--- src/rtl/mem_arbiter_pkg.sv ---
// mem_arbiter shared types: FSM state encodings and requester indices.
// Policy macro used by this block: MEM_ARBITER_ROUND_ROBIN_EN.
package mem_arbiter_pkg;

   typedef enum logic [1:0] {
      ST_IDLE  = 2'd0,
      ST_ISSUE = 2'd1,
      ST_WAIT  = 2'd2
   } state_t;

   localparam logic REQ_FETCH = 1'b0;
   localparam logic REQ_DATA  = 1'b1;

   function automatic logic [1:0] req_onehot(input logic idx);
      return idx ? 2'b10 : 2'b01;
   endfunction

endpackage

--- src/rtl/mem_arbiter_sel.sv ---
// mem_arbiter_sel: combinational winner select between fetch and data.
// MEM_ARBITER_ROUND_ROBIN_EN selects round-robin ties, else data wins.
module mem_arbiter_sel
   import mem_arbiter_pkg::*;
(
   input  logic req0,
   input  logic req1,
`ifdef MEM_ARBITER_ROUND_ROBIN_EN
   input  logic last,
`endif
   output logic any,
   output logic win
);

   assign any = req0 | req1;

   always_comb begin
      win = REQ_FETCH;
      if (req1 && !req0) begin
         win = REQ_DATA;
      end else if (req0 && req1) begin
`ifdef MEM_ARBITER_ROUND_ROBIN_EN
         // tie goes to whichever port was not granted last
         win = (last == REQ_DATA) ? REQ_FETCH : REQ_DATA;
`else
         win = REQ_DATA;
`endif
      end
   end

endmodule

--- src/rtl/mem_arbiter.sv ---
// mem_arbiter: two-requester arbiter onto a single issue/ready/data-ready port.
// MEM_ARBITER_ROUND_ROBIN_EN enables round-robin tie-break (fixed priority otherwise).
module mem_arbiter
   import mem_arbiter_pkg::*;
#(
   parameter int ADDR_W = 16,
   parameter int DATA_W = 16
) (
   input  logic              I_clk,
   input  logic              I_reset,
   input  logic              I_req0,
   input  logic              I_req1,
   input  logic [ADDR_W-1:0] I_addr0,
   input  logic [ADDR_W-1:0] I_addr1,
   input  logic              I_we0,
   input  logic              I_we1,
   input  logic [DATA_W-1:0] I_wdata0,
   input  logic [DATA_W-1:0] I_wdata1,
   output logic              O_gnt0,
   output logic              O_gnt1,
   output logic              O_done0,
   output logic              O_done1,
   output logic [DATA_W-1:0] O_rdata0,
   output logic [DATA_W-1:0] O_rdata1,
   input  logic              I_mem_ready,
   output logic              O_execute,
   output logic [ADDR_W-1:0] O_addr,
   output logic              O_we,
   output logic [DATA_W-1:0] O_wdata,
   input  logic              I_data_ready,
   input  logic [DATA_W-1:0] I_rdata
);

   state_t     state_q;
   state_t     state_d;
   logic       win_q;
   logic       sel_any;
   logic       sel_win;
   logic [1:0] gnt_d;
   logic [1:0] done_d;
   logic       exec_d;
   logic       take;
   logic       cap;

`ifdef MEM_ARBITER_ROUND_ROBIN_EN
   logic last_q;

   always_ff @(posedge I_clk or negedge I_reset) begin
      if (!I_reset) begin
         last_q <= REQ_DATA;
      end else if (take) begin
         last_q <= sel_win;
      end
   end
`endif

   mem_arbiter_sel u_sel (
      .req0 (I_req0),
      .req1 (I_req1),
`ifdef MEM_ARBITER_ROUND_ROBIN_EN
      .last (last_q),
`endif
      .any  (sel_any),
      .win  (sel_win)
   );

   always_ff @(posedge I_clk or negedge I_reset) begin
      if (!I_reset) begin
         state_q <= ST_IDLE;
      end else begin
         state_q <= state_d;
      end
   end

   always_comb begin
      state_d = state_q;
      gnt_d   = 2'b00;
      done_d  = 2'b00;
      exec_d  = 1'b0;
      take    = 1'b0;
      cap     = 1'b0;
      unique case (state_q)
         ST_IDLE: begin
            if (I_mem_ready && sel_any) begin
               take    = 1'b1;
               gnt_d   = req_onehot(sel_win);
               exec_d  = 1'b1;
               state_d = ST_ISSUE;
            end
         end
         ST_ISSUE: begin
            if (O_we) begin
               done_d  = req_onehot(win_q);
               state_d = ST_IDLE;
            end else begin
               state_d = ST_WAIT;
            end
         end
         ST_WAIT: begin
            if (I_data_ready) begin
               cap     = 1'b1;
               done_d  = req_onehot(win_q);
               state_d = ST_IDLE;
            end
         end
         default: begin
            state_d = ST_IDLE;
         end
      endcase
   end

   always_ff @(posedge I_clk or negedge I_reset) begin
      if (!I_reset) begin
         O_gnt0    <= 1'b0;
         O_gnt1    <= 1'b0;
         O_done0   <= 1'b0;
         O_done1   <= 1'b0;
         O_execute <= 1'b0;
         O_addr    <= '0;
         O_we      <= 1'b0;
         O_wdata   <= '0;
         O_rdata0  <= '0;
         O_rdata1  <= '0;
         win_q     <= REQ_FETCH;
      end else begin
         O_gnt0    <= gnt_d[0];
         O_gnt1    <= gnt_d[1];
         O_done0   <= done_d[0];
         O_done1   <= done_d[1];
         O_execute <= exec_d;
         if (take) begin
            O_addr  <= sel_win ? I_addr1 : I_addr0;
            O_we    <= sel_win ? I_we1 : I_we0;
            O_wdata <= sel_win ? I_wdata1 : I_wdata0;
            win_q   <= sel_win;
         end
         // read data lands only on the port that owns the transaction
         if (cap) begin
            if (win_q == REQ_DATA) begin
               O_rdata1 <= I_rdata;
            end else begin
               O_rdata0 <= I_rdata;
            end
         end
      end
   end

endmodule
--- config.mk ---
export PLATFORM = ihp-sg13g2
export DESIGN_NAME = mem_arbiter
export DESIGN_NICKNAME = d
export VERILOG_FILES = /design/src/rtl/mem_arbiter_pkg.sv /design/src/rtl/mem_arbiter_sel.sv /design/src/rtl/mem_arbiter.sv
export SDC_FILE = /design/constraint.sdc
export NUM_CORES = 1
export LEC_CHECK = 0
export ABC_AREA = 1
export BUFFER_PORTS_ARGS = -buffer_cell sg13g2_buf_2
export CAP_MARGIN = 20
export CORE_UTILIZATION = 49
export DETAILED_ROUTE_END_ITERATION = 7
export PLACE_DENSITY = 0.81
export REMOVE_ABC_BUFFERS = 1
export SLEW_MARGIN = 5
export SYNTH_ARGS = -nofsm -noshare
export SYNTH_HDL_FRONTEND = slang
export SYNTH_SLANG_ARGS = --single-unit
--- constraint.sdc ---
create_clock -name I_clk -period 1 [get_ports I_clk]
set_input_delay 0.05 -clock I_clk [delete_from_list [all_inputs] [get_ports I_clk]]
set_output_delay 0.05 -clock I_clk [all_outputs]
set_load 0.03 [all_outputs]
--- ihp-sg13g2_excerpts/config.mk ---
# Excerpt of ihp-sg13g2/config.mk
# A value set with ?= is a default, which the design's own settings replace.
export DONT_USE_CELLS += \
sg13g2_lgcp_1 \
sg13g2_sighold \
sg13g2_slgcp_1 \
sg13g2_dfrbp_2
export CORE_MARGIN ?= 17.5
export PLACE_DENSITY ?= 0.65
export MIN_ROUTING_LAYER    ?= Metal2
export MAX_ROUTING_LAYER    ?= Metal5
--- ihp-sg13g2_excerpts/tech.lef ---
# Excerpt of ihp-sg13g2/lef/sg13g2_tech.lef
LAYER Metal1
  TYPE ROUTING ;
  DIRECTION HORIZONTAL ;
  PITCH 0.42 ;
  WIDTH 0.16 ;
END Metal1
LAYER Metal2
  TYPE ROUTING ;
  DIRECTION VERTICAL ;
  PITCH 0.48 ;
  WIDTH 0.20 ;
END Metal2
LAYER Metal3
  TYPE ROUTING ;
  DIRECTION HORIZONTAL ;
  PITCH 0.42 ;
  WIDTH 0.20 ;
END Metal3
LAYER Metal4
  TYPE ROUTING ;
  DIRECTION VERTICAL ;
  PITCH 0.48 ;
  WIDTH 0.20 ;
END Metal4
LAYER Metal5
  TYPE ROUTING ;
  DIRECTION HORIZONTAL ;
  PITCH 0.42 ;
  WIDTH 0.20 ;
END Metal5
# Excerpt of ihp-sg13g2/lef/sg13g2_stdcell.lef
SITE CoreSite
  CLASS CORE ;
  SIZE 0.48 BY 3.78 ;
END CoreSite
--- ihp-sg13g2_excerpts/setRC.tcl ---
# Excerpt of ihp-sg13g2/setRC.tcl
# kohm/um and pF/um, for estimates until the routed wires are extracted.
set_layer_rc -layer Metal2 -resistance 2.53519E-03 -capacitance 1.69121E-04
set_layer_rc -layer Metal3 -resistance 1.54329E-03 -capacitance 1.82832E-04
set_layer_rc -layer Metal4 -resistance 6.31424E-04 -capacitance 1.66454E-04
set_layer_rc -layer Metal5 -resistance 6.84051E-04 -capacitance 8.57431E-05
set_wire_rc -signal -resistance 2.07259E-03 -capacitance 1.73072E-04
set_wire_rc -clock -resistance 2.48603E-03 -capacitance 1.44812E-04
--- ihp-sg13g2_excerpts/cells.lib ---
/* An excerpt, not the whole library; the values are those that the flow read. Cells: for some kinds
   of gate, the type with the most total area after synthesis (run 1). It also covers part of the
   worst setup path after layout (run 1). Delay tables are given for some arcs of that path. Other
   cells, attributes and tables are omitted. */
/* ihp-sg13g2/lib/sg13g2_stdcell_typ_1p20V_25C.lib */
library (sg13g2_stdcell_typ_1p20V_25C) {
  delay_model : table_lookup;
  capacitive_load_unit (1,pf);
  leakage_power_unit : "1pW";
  time_unit : "1ns";
  voltage_unit : "1V";
  nom_temperature : 25;
  nom_voltage : 1.2;
  operating_conditions (sg13g2_stdcell_typ_1p20V_25C) {
    process : 1;
    temperature : 25;
    voltage : 1.2;
  }
  lu_table_template (TIMING_DELAY_7x7ds1) {
    variable_1 : input_net_transition;
    variable_2 : total_output_net_capacitance;
  }
  cell (sg13g2_dfrbpq_1) {
    area : 48.9888;
    cell_leakage_power : 510.516;
    pin (Q) {
      direction : "output";
      function : "IQ";
      max_capacitance : 0.3;
      timing () {
        related_pin : "CLK";
        timing_sense : non_unate;
        timing_type : rising_edge;
        cell_fall (TIMING_DELAY_7x7ds1) {
          index_1 ("0.0186, 0.0966, 0.174, 0.3294, 0.6408, 1.263, 2.5074");
          index_2 ("0.001, 0.0234, 0.039, 0.0648, 0.108, 0.18, 0.3");
          values ( \
            "0.154285, 0.209118, 0.243731, 0.300859, 0.396453, 0.555453, 0.820278", \
            "0.191894, 0.246853, 0.281603, 0.338701, 0.434144, 0.593605, 0.857955", \
            "0.217177, 0.272107, 0.306819, 0.363899, 0.459339, 0.618299, 0.883161", \
            "0.253708, 0.308658, 0.343414, 0.400468, 0.495945, 0.654813, 0.919667", \
            "0.304544, 0.359502, 0.394272, 0.451322, 0.546755, 0.705678, 0.97054", \
            "0.373717, 0.428682, 0.463415, 0.520528, 0.615938, 0.774976, 1.03977", \
            "0.460282, 0.51517, 0.549932, 0.607023, 0.702482, 0.861511, 1.12629" \
          );
        }
      }
    }
    pin (CLK) {
      direction : "input";
      capacitance : 0.00276968;
      rise_capacitance : 0.00296935;
      fall_capacitance : 0.00253673;
    }
    pin (D) {
      direction : "input";
      capacitance : 0.00141962;
      rise_capacitance : 0.00140953;
      fall_capacitance : 0.00142972;
    }
    pin (RESET_B) {
      direction : "input";
      capacitance : 0.00508666;
      rise_capacitance : 0.00509659;
      fall_capacitance : 0.00507838;
    }
    ff (IQ,IQN) {
      clear : "RESET_B'";
      clocked_on : "CLK";
      next_state : "D";
    }
  }
  cell (sg13g2_nand2_1) {
    area : 7.2576;
    cell_leakage_power : 81.2456;
    pin (Y) {
      direction : "output";
      function : "!(A*B)";
      max_capacitance : 0.3;
    }
    pin (A) {
      direction : "input";
      capacitance : 0.00288593;
      rise_capacitance : 0.00292764;
      fall_capacitance : 0.00284422;
    }
    pin (B) {
      direction : "input";
      capacitance : 0.00297812;
      rise_capacitance : 0.00309603;
      fall_capacitance : 0.0028602;
    }
  }
  cell (sg13g2_nor2_2) {
    area : 10.8864;
    pin (Y) {
      direction : "output";
      function : "!(A+B)";
      max_capacitance : 0.3;
      timing () {
        related_pin : "B";
        timing_sense : negative_unate;
        timing_type : combinational;
        cell_rise (TIMING_DELAY_7x7ds1) {
          index_1 ("0.0186, 0.0966, 0.174, 0.3294, 0.6408, 1.263, 2.5074");
          index_2 ("0.001, 0.0234, 0.039, 0.0648, 0.108, 0.18, 0.3");
          values ( \
            "0.0310609, 0.0993172, 0.144975, 0.219761, 0.344584, 0.552478, 0.899323", \
            "0.0515849, 0.133242, 0.179925, 0.255235, 0.380412, 0.588677, 0.935714", \
            "0.062146, 0.161613, 0.212425, 0.289809, 0.415365, 0.623506, 0.970105", \
            "0.0767924, 0.204997, 0.266687, 0.354271, 0.486423, 0.696637, 1.04305", \
            "0.0960221, 0.26652, 0.346924, 0.456857, 0.612191, 0.839146, 1.19266", \
            "0.121341, 0.34647, 0.454533, 0.599503, 0.797765, 1.07213, 1.46405", \
            "0.153764, 0.45101, 0.594452, 0.790402, 1.05603, 1.41106, 1.90204" \
          );
        }
      }
    }
    pin (A) {
      direction : "input";
      capacitance : 0.00580332;
      rise_capacitance : 0.0057576;
      fall_capacitance : 0.00584904;
    }
    pin (B) {
      direction : "input";
      capacitance : 0.00560432;
      rise_capacitance : 0.00575112;
      fall_capacitance : 0.00545751;
    }
  }
  cell (sg13g2_o21ai_1) {
    area : 9.072;
    cell_leakage_power : 126.64;
    pin (Y) {
      direction : "output";
      function : "!((A1+A2)*B1)";
      max_capacitance : 0.3;
    }
    pin (A1) {
      direction : "input";
      capacitance : 0.00337155;
      rise_capacitance : 0.00346418;
      fall_capacitance : 0.00327892;
    }
    pin (A2) {
      direction : "input";
      capacitance : 0.0033406;
      rise_capacitance : 0.00352754;
      fall_capacitance : 0.00315366;
    }
    pin (B1) {
      direction : "input";
      capacitance : 0.00320963;
      rise_capacitance : 0.00329962;
      fall_capacitance : 0.00311964;
    }
  }
}
Use of the excerpt's cells after synthesis (run 1) --
Instances and area:
- dfrbpq_1 | count 73, total area 3576.2 um^2
- nand2_1 | count 201, total area 1458.8 um^2
- o21ai_1 | count 34, total area 308.4 um^2
- nor2_2 | count 4, total area 43.5 um^2
- types not in the excerpt (13) | count 107, total area 930.8 um^2
- all cells | count 419, total area 6317.7 um^2

Cell delays on the worst setup path of the routed design (run 1) --
Loads are pin plus wire capacitance. Wire resistance can move a delay away from a plain table lookup.
Start of the path: path type flip-flop to flip-flop, clock arrival at the launching flip-flop 0.3308 ns
Arcs:
- dfrbpq_1 | pins CLK -> Q, edges rise -> fall, wire delay to the input 0.0000 ns, input slew 0.0327 ns, fanout 4, load 0.0213 pF, arc delay 0.2105 ns
- nor2_2 | pins B -> Y, edges fall -> rise, wire delay to the input 0.0002 ns, input slew 0.0729 ns, fanout 3, load 0.0180 pF, arc delay 0.1042 ns
- nand2_2 | pins A -> Y, edges rise -> fall, wire delay to the input 0.0003 ns, input slew 0.0960 ns, fanout 2, load 0.0127 pF, arc delay 0.0794 ns
- nor2_1 | pins B -> Y, edges fall -> rise, wire delay to the input 0.0001 ns, input slew 0.0600 ns, fanout 1, load 0.0025 pF, arc delay 0.0570 ns
- dlygate4sd3_1 | pins A -> X, edges rise -> rise, wire delay to the input 0.0000 ns, input slew 0.0471 ns, fanout 1, load 0.0027 pF, arc delay 0.3657 ns
End of the path: arrival time 1.1484 ns, data required time 1.2155 ns, setup slack 0.0671 ns

==> results of run 1 <==
state kept, by name, indices dropped and copies added (netlist names):
signal     cells
O_execute      1
O_rdata0      16
O_rdata1      16
O_wdata       16
O_gnt1         1
state_q        2
O_gnt0         1
O_done1        1
win_q          1
O_addr        16
O_done0        1
O_we           1
critical path, delay by kind of cell (launching register included):
kind	cells	cell delay, ps
AND/OR/NAND/NOR	3	240
flip-flops	1	210
buffers and inverters	1	370
routing by layer:
layer   vias up  wire, um
Metal5        -         6
Metal4        2       918
Metal3      169      7590
Metal2     1775      9000
Metal1     1980         -
cells in the mapped netlist:
master / count / area, um2
nor2_2: 4 / 43.5
nand2b_1: 1 / 9.07
nand2_2: 1 / 10.9
buf_1: 14 / 102
buf_4: 2 / 29.0
a21oi_1: 2 / 18.1
nand4_1: 32 / 348
buf_8: 3 / 70.8
inv_2: 1 / 7.26
nor2b_2: 1 / 12.7
dfrbpq_1: 73 / 3580
inv_1: 35 / 191
nor2_1: 2 / 14.5
o21ai_1: 34 / 308
nand3_1: 4 / 36.3
nand2_1: 201 / 1460
buf_2: 9 / 81.6
cell families (layout without fill, tap and decap cells):
| group | count (synthesis) | in the layout |
|---|---|---|
| and+or+nand+nor | 246 | 246 |
| buffers and inverters | 64 | 364 |
| DFF | 73 | 73 |
| AOI/OAI and AO/OA | 36 | 36 |
stage by stage:
step	total power, W	util, %
2_1_floorplan	0.00813	-
3_3_place_gp	0.00974	63.9
3_5_place_dp	0.00985	63.9
4_1_cts	0.0121	78.4
5_1_grt	0.0127	78.9
6_report	0.0122	78.9
how the worst min path moves through the flow:
stage                             end  slack (ps)  cells after the start
after floorplan                O_gnt0         110                      1
after global placement     state_q[0]         240                      3
after detailed placement   state_q[0]         240                      3
after CTS                 O_wdata[12]         0.4                      5
after global routing      O_wdata[12]           9                      5
final                     O_wdata[12]          20                      5
final cells by class:
cell class / instances / area (um2)
Clock inverter: 7 / 38.1
Fill cell: 466 / 2620
Multi-Input combinational cell: 282 / 2260
Inverter: 36 / 198
Timing Repair Buffer: 304 / 3330
Clock buffer: 17 / 392
Sequential cell: 73 / 3580
report_power, final:
| part | switching, W | total (W) | internal (W) |
|---|---|---|---|
| clock network | 0.000758 | 0.00198 | 0.00123 |
| logic | 0.00249 | 0.00399 | 0.00150 |
| registers | 0.000482 | 0.00619 | 0.00571 |
layout by cell type (no fill, tap or decap), drive strengths merged:
| master | n |
|---|---|
| o21ai | 34 |
| dfrbpq | 73 |
| nand2b | 1 |
| nand3 | 4 |
| nand4 | 32 |
| nor2 | 6 |
| nor2b | 1 |
| buf | 237 |
| inv | 43 |
| a21oi | 2 |
| nand2 | 202 |
| dlygate4sd3 | 84 |
timing repair:
item,in CTS,in global routing
endpoints found under the hold margin,72,0
resized for setup,0,7
hold buffers,84,0
setup endpoints to repair,0,45
setup buffers,0,3
==> results.py, run 1 <==
metrics = {
    "status": {
        "status": "complete, but fails checks",
        "violations": "fanout limit",
    },
    "clock_tree": {
        "insertion_delay_ps": 330,
        "cts.clk_slew.worst_paths_ps": 30,
        "cts.path.max_buffers": 2,
        "cts_tree": "done",
        "clock-root-buffer": "buf_4",
        "cts_inserted_buffers": 17,
        "clkSinkCount": 73,
        "ctsHtreeMaxLevel": 4,
    },
    "power_and_ir_drop": {
        "power.density_nw_per_um2": 1240,
        "ir_drop_mv": 17.8,
        "power.leakage_nw": 262,
    },
    "timing": {
        "drv_fanout": 1,
        "whs_ps": 19.6,
        "hold_viol_final": 0,
        "setup_tns_ps": 0,
        "relSlewSlack_pct": 91.1,
        "timing.final.ws_setup_ps": 67.1,
        "fin_crit_sh_pct": 93.3,
        "setup_viol": 0,
        "fin_crit_ps": 933,
        "skew_ps": 2.68,
        "slew_violations": 0,
        "grt_setup_unrepaired": "true",
        "fmax_mhz": 1070,
        "worst_pin_slew_ps": 222,
    },
    "global_routing": {
        "track_usage_pct": 10.7,
        "grt_antenna_before_repair": 0,
        "grt_start_max_net_pins": 17,
        "grt.overflow.total": 0,
        "grt_pass1_wl_mm": 26.3,
        "grt_busiest_layer": "Metal2",
        "use_metal4_pct": 0.146,
        "grtUsagemetal2_pct": 27.8,
        "grt_pass1_vias": 3861,
        "gr-usage-metal3_pct": 16.2,
    },
    "final_layout": {
        "fin_nets": 802,
        "num_antenna_cells": 0,
        "area_delta_synth_final_pct": 55.1,
        "drive_above_1_share_pct": 27.3,
        "fin_area_um2": 9800,
        "instances_no_fill": 719,
    },
    "worst_hold_path": {
        "hp-class": "input pin to register",
        "min_from": "I_wdata1[12]",
    },
    "floorplan": {
        "initial_core_util_pct": 50.9,
        "die_x_um": 149,
        "rows": 29,
        "taps": 0,
        "dieArea_um2": 22100,
        "boundaryPins": 158,
        "fp.dieH_um": 149,
        "core_area_um2": 12400,
    },
    "routing": {
        "dr.pass1.iters": 4,
        "drc": 0,
        "totalWireLength_mm": 17.5,
        "viasPerCell": 5.46,
        "vias": 3926,
        "postRouteAntennaNets": 0,
        "post_drt_wl_per_cell_um": 24.4,
        "drt_iter0_drc": 272,
    },
    "yosys": {
        "synthSimpleGateAreaFrac_pct": 30.6,
        "ys_seq_area_share_pct": 56.6,
        "synth_seq_cells": 73,
        "synth_cell_type_count": 17,
        "synth_comb_area_leader": "simple AND/OR/NAND/NOR gates",
        "synth_compound_area_share_pct": 5.17,
        "syn_inst": 419,
        "synthMuxAreaShare_pct": 0,
        "yosysWarnings": 1,
        "synthXorXnorAreaFrac_pct": 0,
        "mappedNetlistArea_um2": 6320,
        "synth_area_per_cell_um2": 15.1,
    },
    "placement": {
        "post-dp-hpwl_mm": 12.0,
        "gp_congestion": 0.600,
        "placed_area_um2": 7930,
        "placedCellCount": 608,
        "port_buffers": 157,
        "place_ws_ps": 5.67,
    },
    "critical_path": {
        "arrival_ps": 1150,
        "path_cells": "nor2_2, nand2_2, nor2_1, dlygate4sd3_1",
        "endpoint_kind": "register",
        "reg2reg_setup_slack_ps": 70,
        "r2r_cells": 4,
        "crit_path_start": "state_q[0]",
        "path_class": "register to register",
        "r2r-start": "state_q[0]",
        "cp-start-kind": "register",
        "critPathMaxFanout": 4,
        "cp-endpoint": "state_q[0]",
        "crit_required_ps": 1220,
        "cp_slowest_cell": "dlygate4sd3_1",
        "cpPeakStageDelay_ps": 370,
        "r2r_end": "state_q[0]",
    },
    "job": {
        "drv_cap": 0,
    },
}
(Power assumes the default switching activity.)
==> inputs of run 2 (changes only) <==
SETUP_SLACK_MARGIN = 0.3   (was default)
==> run 2 against run 1 <==
The run ends with hold timing, fanout limit, setup timing unresolved. Core utilization grew 17 points. Via count grew 28%. Highest routed layer unchanged. Sequential power grew 10%.
==> results.py, run 2 (synthesized netlist as in run 1, its figures left out) <==
metrics = {
    "status": {
        "status": "complete, but fails checks",
        "violations": "hold timing, fanout limit, setup timing",
    },
    "routing": {
        "dr.pass1.iters": 5,
        "vias": 5015,
        "postRouteAntennaNets": 0,
        "drc": 0,
        "viasPerCell": 6.59,
        "post_drt_wl_per_cell_um": 37.1,
        "totalWireLength_mm": 28.3,
        "drt_iter0_drc": 685,
    },
    "critical_path": {
        "cp_slowest_cell": "nand3_1",
        "arrival_ps": 1280,
        "path_class": "register to register",
        "cpPeakStageDelay_ps": 250,
        "crit_top_cell": "nand2_1",
        "path_cells": "inv_4, nor2_2, nand3_1, buf_2, buf_8, nand2_1, nand2_1",
        "critPathMaxFanout": 7,
        "endpoint_kind": "register",
        "cp-start-kind": "register",
        "crit_required_ps": 1210,
    },
    "timing": {
        "grt_setup_unrepaired": "true",
        "worst_pin_slew_ps": 245,
        "fmax_mhz": 935,
        "timing.final.ws_setup_ps": -70.0,
        "fin_crit_sh_pct": 107,
        "fin_crit_ps": 1070,
        "relSlewSlack_pct": 90.2,
        "drv_fanout": 1,
        "hold_viol_final": 1,
        "whs_ps": -84.2,
        "skew_ps": 4.25,
        "slew_violations": 0,
        "setup_viol": 12,
    },
    "final_layout": {
        "area_delta_synth_final_pct": 88.9,
        "drive_above_1_share_pct": 51.0,
        "fin_area_um2": 11900,
        "utilization_pct": 96.1,
        "num_antenna_cells": 0,
        "instances_no_fill": 761,
        "fillers": 180,
        "layout_common_cells": "110 x buf_2, 102 x nand2_2, 100 x nand2_1",
        "multi_input_area_um2": 2630,
        "ff_latch_area_um2": 3690,
        "fin_nets": 844,
        "final_common_cell": "buf_2",
    },
    "global_routing": {
        "grt_pass1_vias": 4253,
        "grt_pass1_wl_mm": 31.6,
        "grt.overflow.total": 0,
        "grt_antenna_before_repair": 0,
        "grt_start_max_net_pins": 17,
        "track_usage_pct": 13.0,
    },
    "placement": {
        "placed_area_um2": 7930,
        "port_buffers": 157,
        "post-dp-hpwl_mm": 12.0,
        "place_ws_ps": 5.67,
        "gp_congestion": 0.600,
        "placedCellCount": 608,
    },
    "clock_tree": {
        "clkSinkCount": 73,
        "cts.path.max_buffers": 2,
        "insertion_delay_ps": 330,
        "cts_inserted_buffers": 17,
        "cts_tree": "done",
        "clock-root-buffer": "buf_4",
        "cts.clk_slew.worst_paths_ps": 30,
        "ctsHtreeMaxLevel": 4,
    },
    "job": {
        "drv_cap": 0,
    },
    "floorplan": {
        "core_area_um2": 12400,
        "dieArea_um2": 22100,
        "die_x_um": 149,
        "rows": 29,
        "taps": 0,
        "fp.dieH_um": 149,
        "initial_core_util_pct": 50.9,
        "boundaryPins": 158,
    },
    "power_and_ir_drop": {
        "power.leakage_nw": 221,
        "power.density_nw_per_um2": 1340,
        "ir_drop_mv": 19.0,
    },
    "worst_hold_path": {
        "hp-class": "input pin to register",
    },
}
[run 2: cell types whose count changed in the layout (fill, tap and decap cells not counted), sizes merged]
cell         delta
buf            +43
dlygate4sd3     -1
[run 2: final timing paths]
path | from | end | slack [ps] | cells past startpoint
max reg2reg | state_q[1] | O_rdata1[9] | -70 | 7
max in group asynchronous | I_reset | O_wdata[14] | 550 | 2
max | state_q[1] | O_rdata1[9] | -70 | 7
min | I_mem_ready | state_q[0] | -80 | 3
min reg2reg | O_rdata0[3] | O_rdata0[3] | 300 | 2
min in group asynchronous | I_reset | O_wdata[8] | 90 | 2
[run 2: cell type report]
| type | count | share of cell area, % |
|---|---|---|
| Inverter | 36 | 1.70 |
| Multi-Input combinational cell | 282 | 22.0 |
| Sequential cell | 73 | 30.9 |
| Clock buffer | 17 | 3.28 |
| Timing Repair Buffer | 346 | 41.7 |
| Clock inverter | 7 | 0.319 |
[run 2: per-stage QoR]
step	total power [W]	setup TNS, ps
3_5_place_dp	0.00985	0
6_report	0.0160	-541
4_1_cts	0.0133	0
3_3_place_gp	0.00974	0
5_1_grt	0.0165	-1550
2_1_floorplan	0.00813	-10230
[run 2: critical path: cells and delay by family (launching register included)]
| family | cells | cell delay (ps) |
|---|---|---|
| AND/OR/NAND/NOR | 4 | 480 |
| buffers and inverters | 3 | 270 |
| flip-flops | 1 | 200 |
[run 2: repair_timing]
item / CTS / global route
gates resized for setup: 147 / 214
endpoints found under the setup margin: 106 / 135
hold buffers: 82 / 1
pin swaps: 6 / 11
endpoints found under the hold margin: 72 / 3
setup buffers: 13 / 33
[run 2: metal layers]
| metal | GRT usage, % | vias to the layer above | routed length [um] |
|---|---|---|---|
| Metal3 | 18.4 | 484 | 10900 |
| Metal5 | 0 | - | 44 |
| Metal2 | 34.1 | 2455 | 13900 |
| Metal4 | 1.77 | 11 | 3460 |
| Metal1 | - | 2065 | - |
[run 2: power breakdown]
| group | internal, W | total, W | switching [W] |
|---|---|---|---|
| registers | 0.00593 | 0.00682 | 0.000887 |
| clock network | 0.00123 | 0.00211 | 0.000887 |
| logic | 0.00372 | 0.00708 | 0.00336 |
==> inputs of run 3 (changes only) <==
HOLD_SLACK_MARGIN = 0.1   (was default)
SKIP_LAST_GASP = 1   (was default)
==> run 3 against run 2 <==
The run still ends with hold timing, fanout limit, setup timing unresolved. Sequential share of layout area decreased by 0.86 points. Core utilization increased by 2.7 points. Routed wire length increased by 8.7%. Hold slack about the same. Cell count increased by 2.6%. Count of clock-buffer cells in the layout unchanged. Final area increased by 2.9%. Setup slack got worse by 19 ps. Register-to-register slack got worse by 20 ps. Power increased by 2.9%. Critical path type unchanged. Critical endpoint is now O_rdata0[13]. Largest cell class unchanged. Largest power group unchanged.
==> results.py, run 3 (synthesized netlist as in run 1, its figures left out) <==
metrics = {
    "status": {
        "status": "complete, but fails checks",
        "violations": "hold timing, fanout limit, setup timing",
    },
    "timing": {
        "worst_pin_slew_ps": 231,
        "skew_ps": 4.49,
        "drv_fanout": 1,
        "slew_violations": 0,
        "grt_setup_unrepaired": "true",
        "hold_viol_final": 1,
        "setup_viol": 20,
        "fin_crit_sh_pct": 109,
        "relSlewSlack_pct": 90.8,
        "whs_ps": -84.6,
        "fin_crit_ps": 1090,
        "timing.final.ws_setup_ps": -89.2,
        "fmax_mhz": 918,
    },
    "clock_tree": {
        "clkSinkCount": 73,
        "cts_tree": "done",
        "cts.clk_slew.worst_paths_ps": 40,
        "cts.path.max_buffers": 2,
        "ctsHtreeMaxLevel": 4,
        "clock-root-buffer": "buf_4",
        "insertion_delay_ps": 330,
        "cts_inserted_buffers": 17,
        "cts_hold_buf": 86,
    },
    "floorplan": {
        "taps": 0,
        "rows": 29,
        "initial_core_util_pct": 50.9,
        "core_area_um2": 12400,
        "boundaryPins": 158,
        "fp.dieH_um": 149,
        "dieArea_um2": 22100,
        "die_x_um": 149,
    },
    "final_layout": {
        "num_antenna_cells": 0,
        "layout_common_cells": "104 x buf_2, 102 x nand2_2, 100 x nand2_1",
        "multi_input_area_um2": 2630,
        "drive_above_1_share_pct": 50.4,
        "fillers": 57,
        "ff_latch_area_um2": 3690,
        "fin_nets": 864,
        "final_common_cell": "buf_2",
        "area_delta_synth_final_pct": 94.3,
    },
    "critical_path": {
        "critPathMaxFanout": 8,
        "arrival_ps": 1290,
        "path_class": "register to register",
        "path_cells": "inv_4, nor2_2, buf_1, nand3_1, buf_2, buf_8, nand2_2, nand2_1",
        "cp-start-kind": "register",
        "cpPeakStageDelay_ps": 220,
        "crit_required_ps": 1210,
        "endpoint_kind": "register",
        "cp_slowest_cell": "dfrbpq_2",
    },
    "global_routing": {
        "grt_start_max_net_pins": 17,
        "grt_pass1_wl_mm": 32.7,
        "grt_pass1_vias": 4268,
        "track_usage_pct": 13.6,
        "grt.overflow.total": 0,
        "grt_antenna_before_repair": 0,
    },
    "routing": {
        "post_drt_wl_per_cell_um": 39.3,
        "postRouteAntennaNets": 0,
        "dr.pass1.iters": 5,
        "wl_metal4_mm": 4.33,
        "vias": 5283,
        "routed-wl-metal3_mm": 11.7,
        "drc": 0,
        "drt_iter0_drc": 746,
        "totalWireLength_mm": 30.7,
        "wl_metal2_mm": 14.6,
        "viasPerCell": 6.76,
    },
    "placement": {
        "post-dp-hpwl_mm": 12.0,
        "gp_congestion": 0.600,
        "port_buffers": 157,
        "place_ws_ps": 5.67,
    },
    "power_and_ir_drop": {
        "ir_drop_mv": 26.1,
        "power.leakage_nw": 227,
        "power.density_nw_per_um2": 1340,
    },
    "worst_hold_path": {
        "hp-class": "input pin to register",
    },
    "job": {
        "drv_cap": 0,
    },
}
==> run 3: changes by cell type in the layout (fill, tap and decap cells not counted) <==
cell           delta
buf_1            +12
buf_2             -6
buf_4             +5
buf_8             +4
buf_16            +2
dlygate4sd3_1     +2
dlygate4sd2_1     +1
nor2_1            -1
nor2_2            +1
==> run 3: worst max-delay path: cells and delay by family (launching register included) <==
family	cells	cell delay [ps]
buf+inv	4	400
simple gates	4	360
flops	1	220
==> run 3: timing repair <==
action | 4_1_cts | 5_1_grt
cloned | 0 | 0
setup buffers | 13 | 50
setup endpoints to repair | 106 | 174
endpoints found under the hold margin | 77 | 3
gates resized for setup | 147 | 227
pin swaps | 6 | 11
==> run 3: final timing paths <==
| check | endpoint | startpoint | depth (start not counted) | slack (ps) |
|---|---|---|---|---|
| worst min-delay path | state_q[0] | I_mem_ready | 3 | -80 |
| worst max register to register | O_rdata0[13] | state_q[1] | 8 | -90 |
| min in group asynchronous | O_addr[1] | I_reset | 2 | 170 |
| worst max-delay path | O_rdata0[13] | state_q[1] | 8 | -90 |
| max in group asynchronous | O_wdata[15] | I_reset | 4 | 350 |
| worst min register to register | O_rdata1[7] | O_rdata1[7] | 2 | 310 |
==> run 3: cell type report <==
class,instances,area share [%]
repair buffers,366,43.3
inverters,36,1.66
flip-flops and latches,73,30.1
clock inverters,7,0.310
clock buffers,17,3.19
multi-input cells,282,21.4
==> run 3: stage by stage <==
step / instance area (um2) / TNS [ps] / utilization, % / power (W) / cells
after floorplan: 6030 / -10230 / - / 0.00813 / 391
after global placement: 7930 / 0 / 63.9 / 0.00974 / 608
after detailed placement: 7930 / 0 / 63.9 / 0.00985 / 608
after CTS: 10700 / 0 / 85.9 / 0.0133 / 731
after global routing: 12300 / -2230 / 98.8 / 0.0169 / 781
final: 12300 / -990 / 98.8 / 0.0165 / 781
==> run 3: report_power, final <==
part	internal (W)	switching (W)	total [W]
sequential	0.00593	0.000923	0.00685
combinational	0.00394	0.00352	0.00746
clock	0.00123	0.000936	0.00216
==> run 3: metal layers <==
metal   global-route usage [%]  vias to the layer above  part of all wire (%)
Metal4                    2.15                       12                    14
Metal2                    35.4                     2582                    47
Metal3                    19.0                      577                    38
Metal1                       -                     2112                     -
Metal5                       0                        -                  0.33
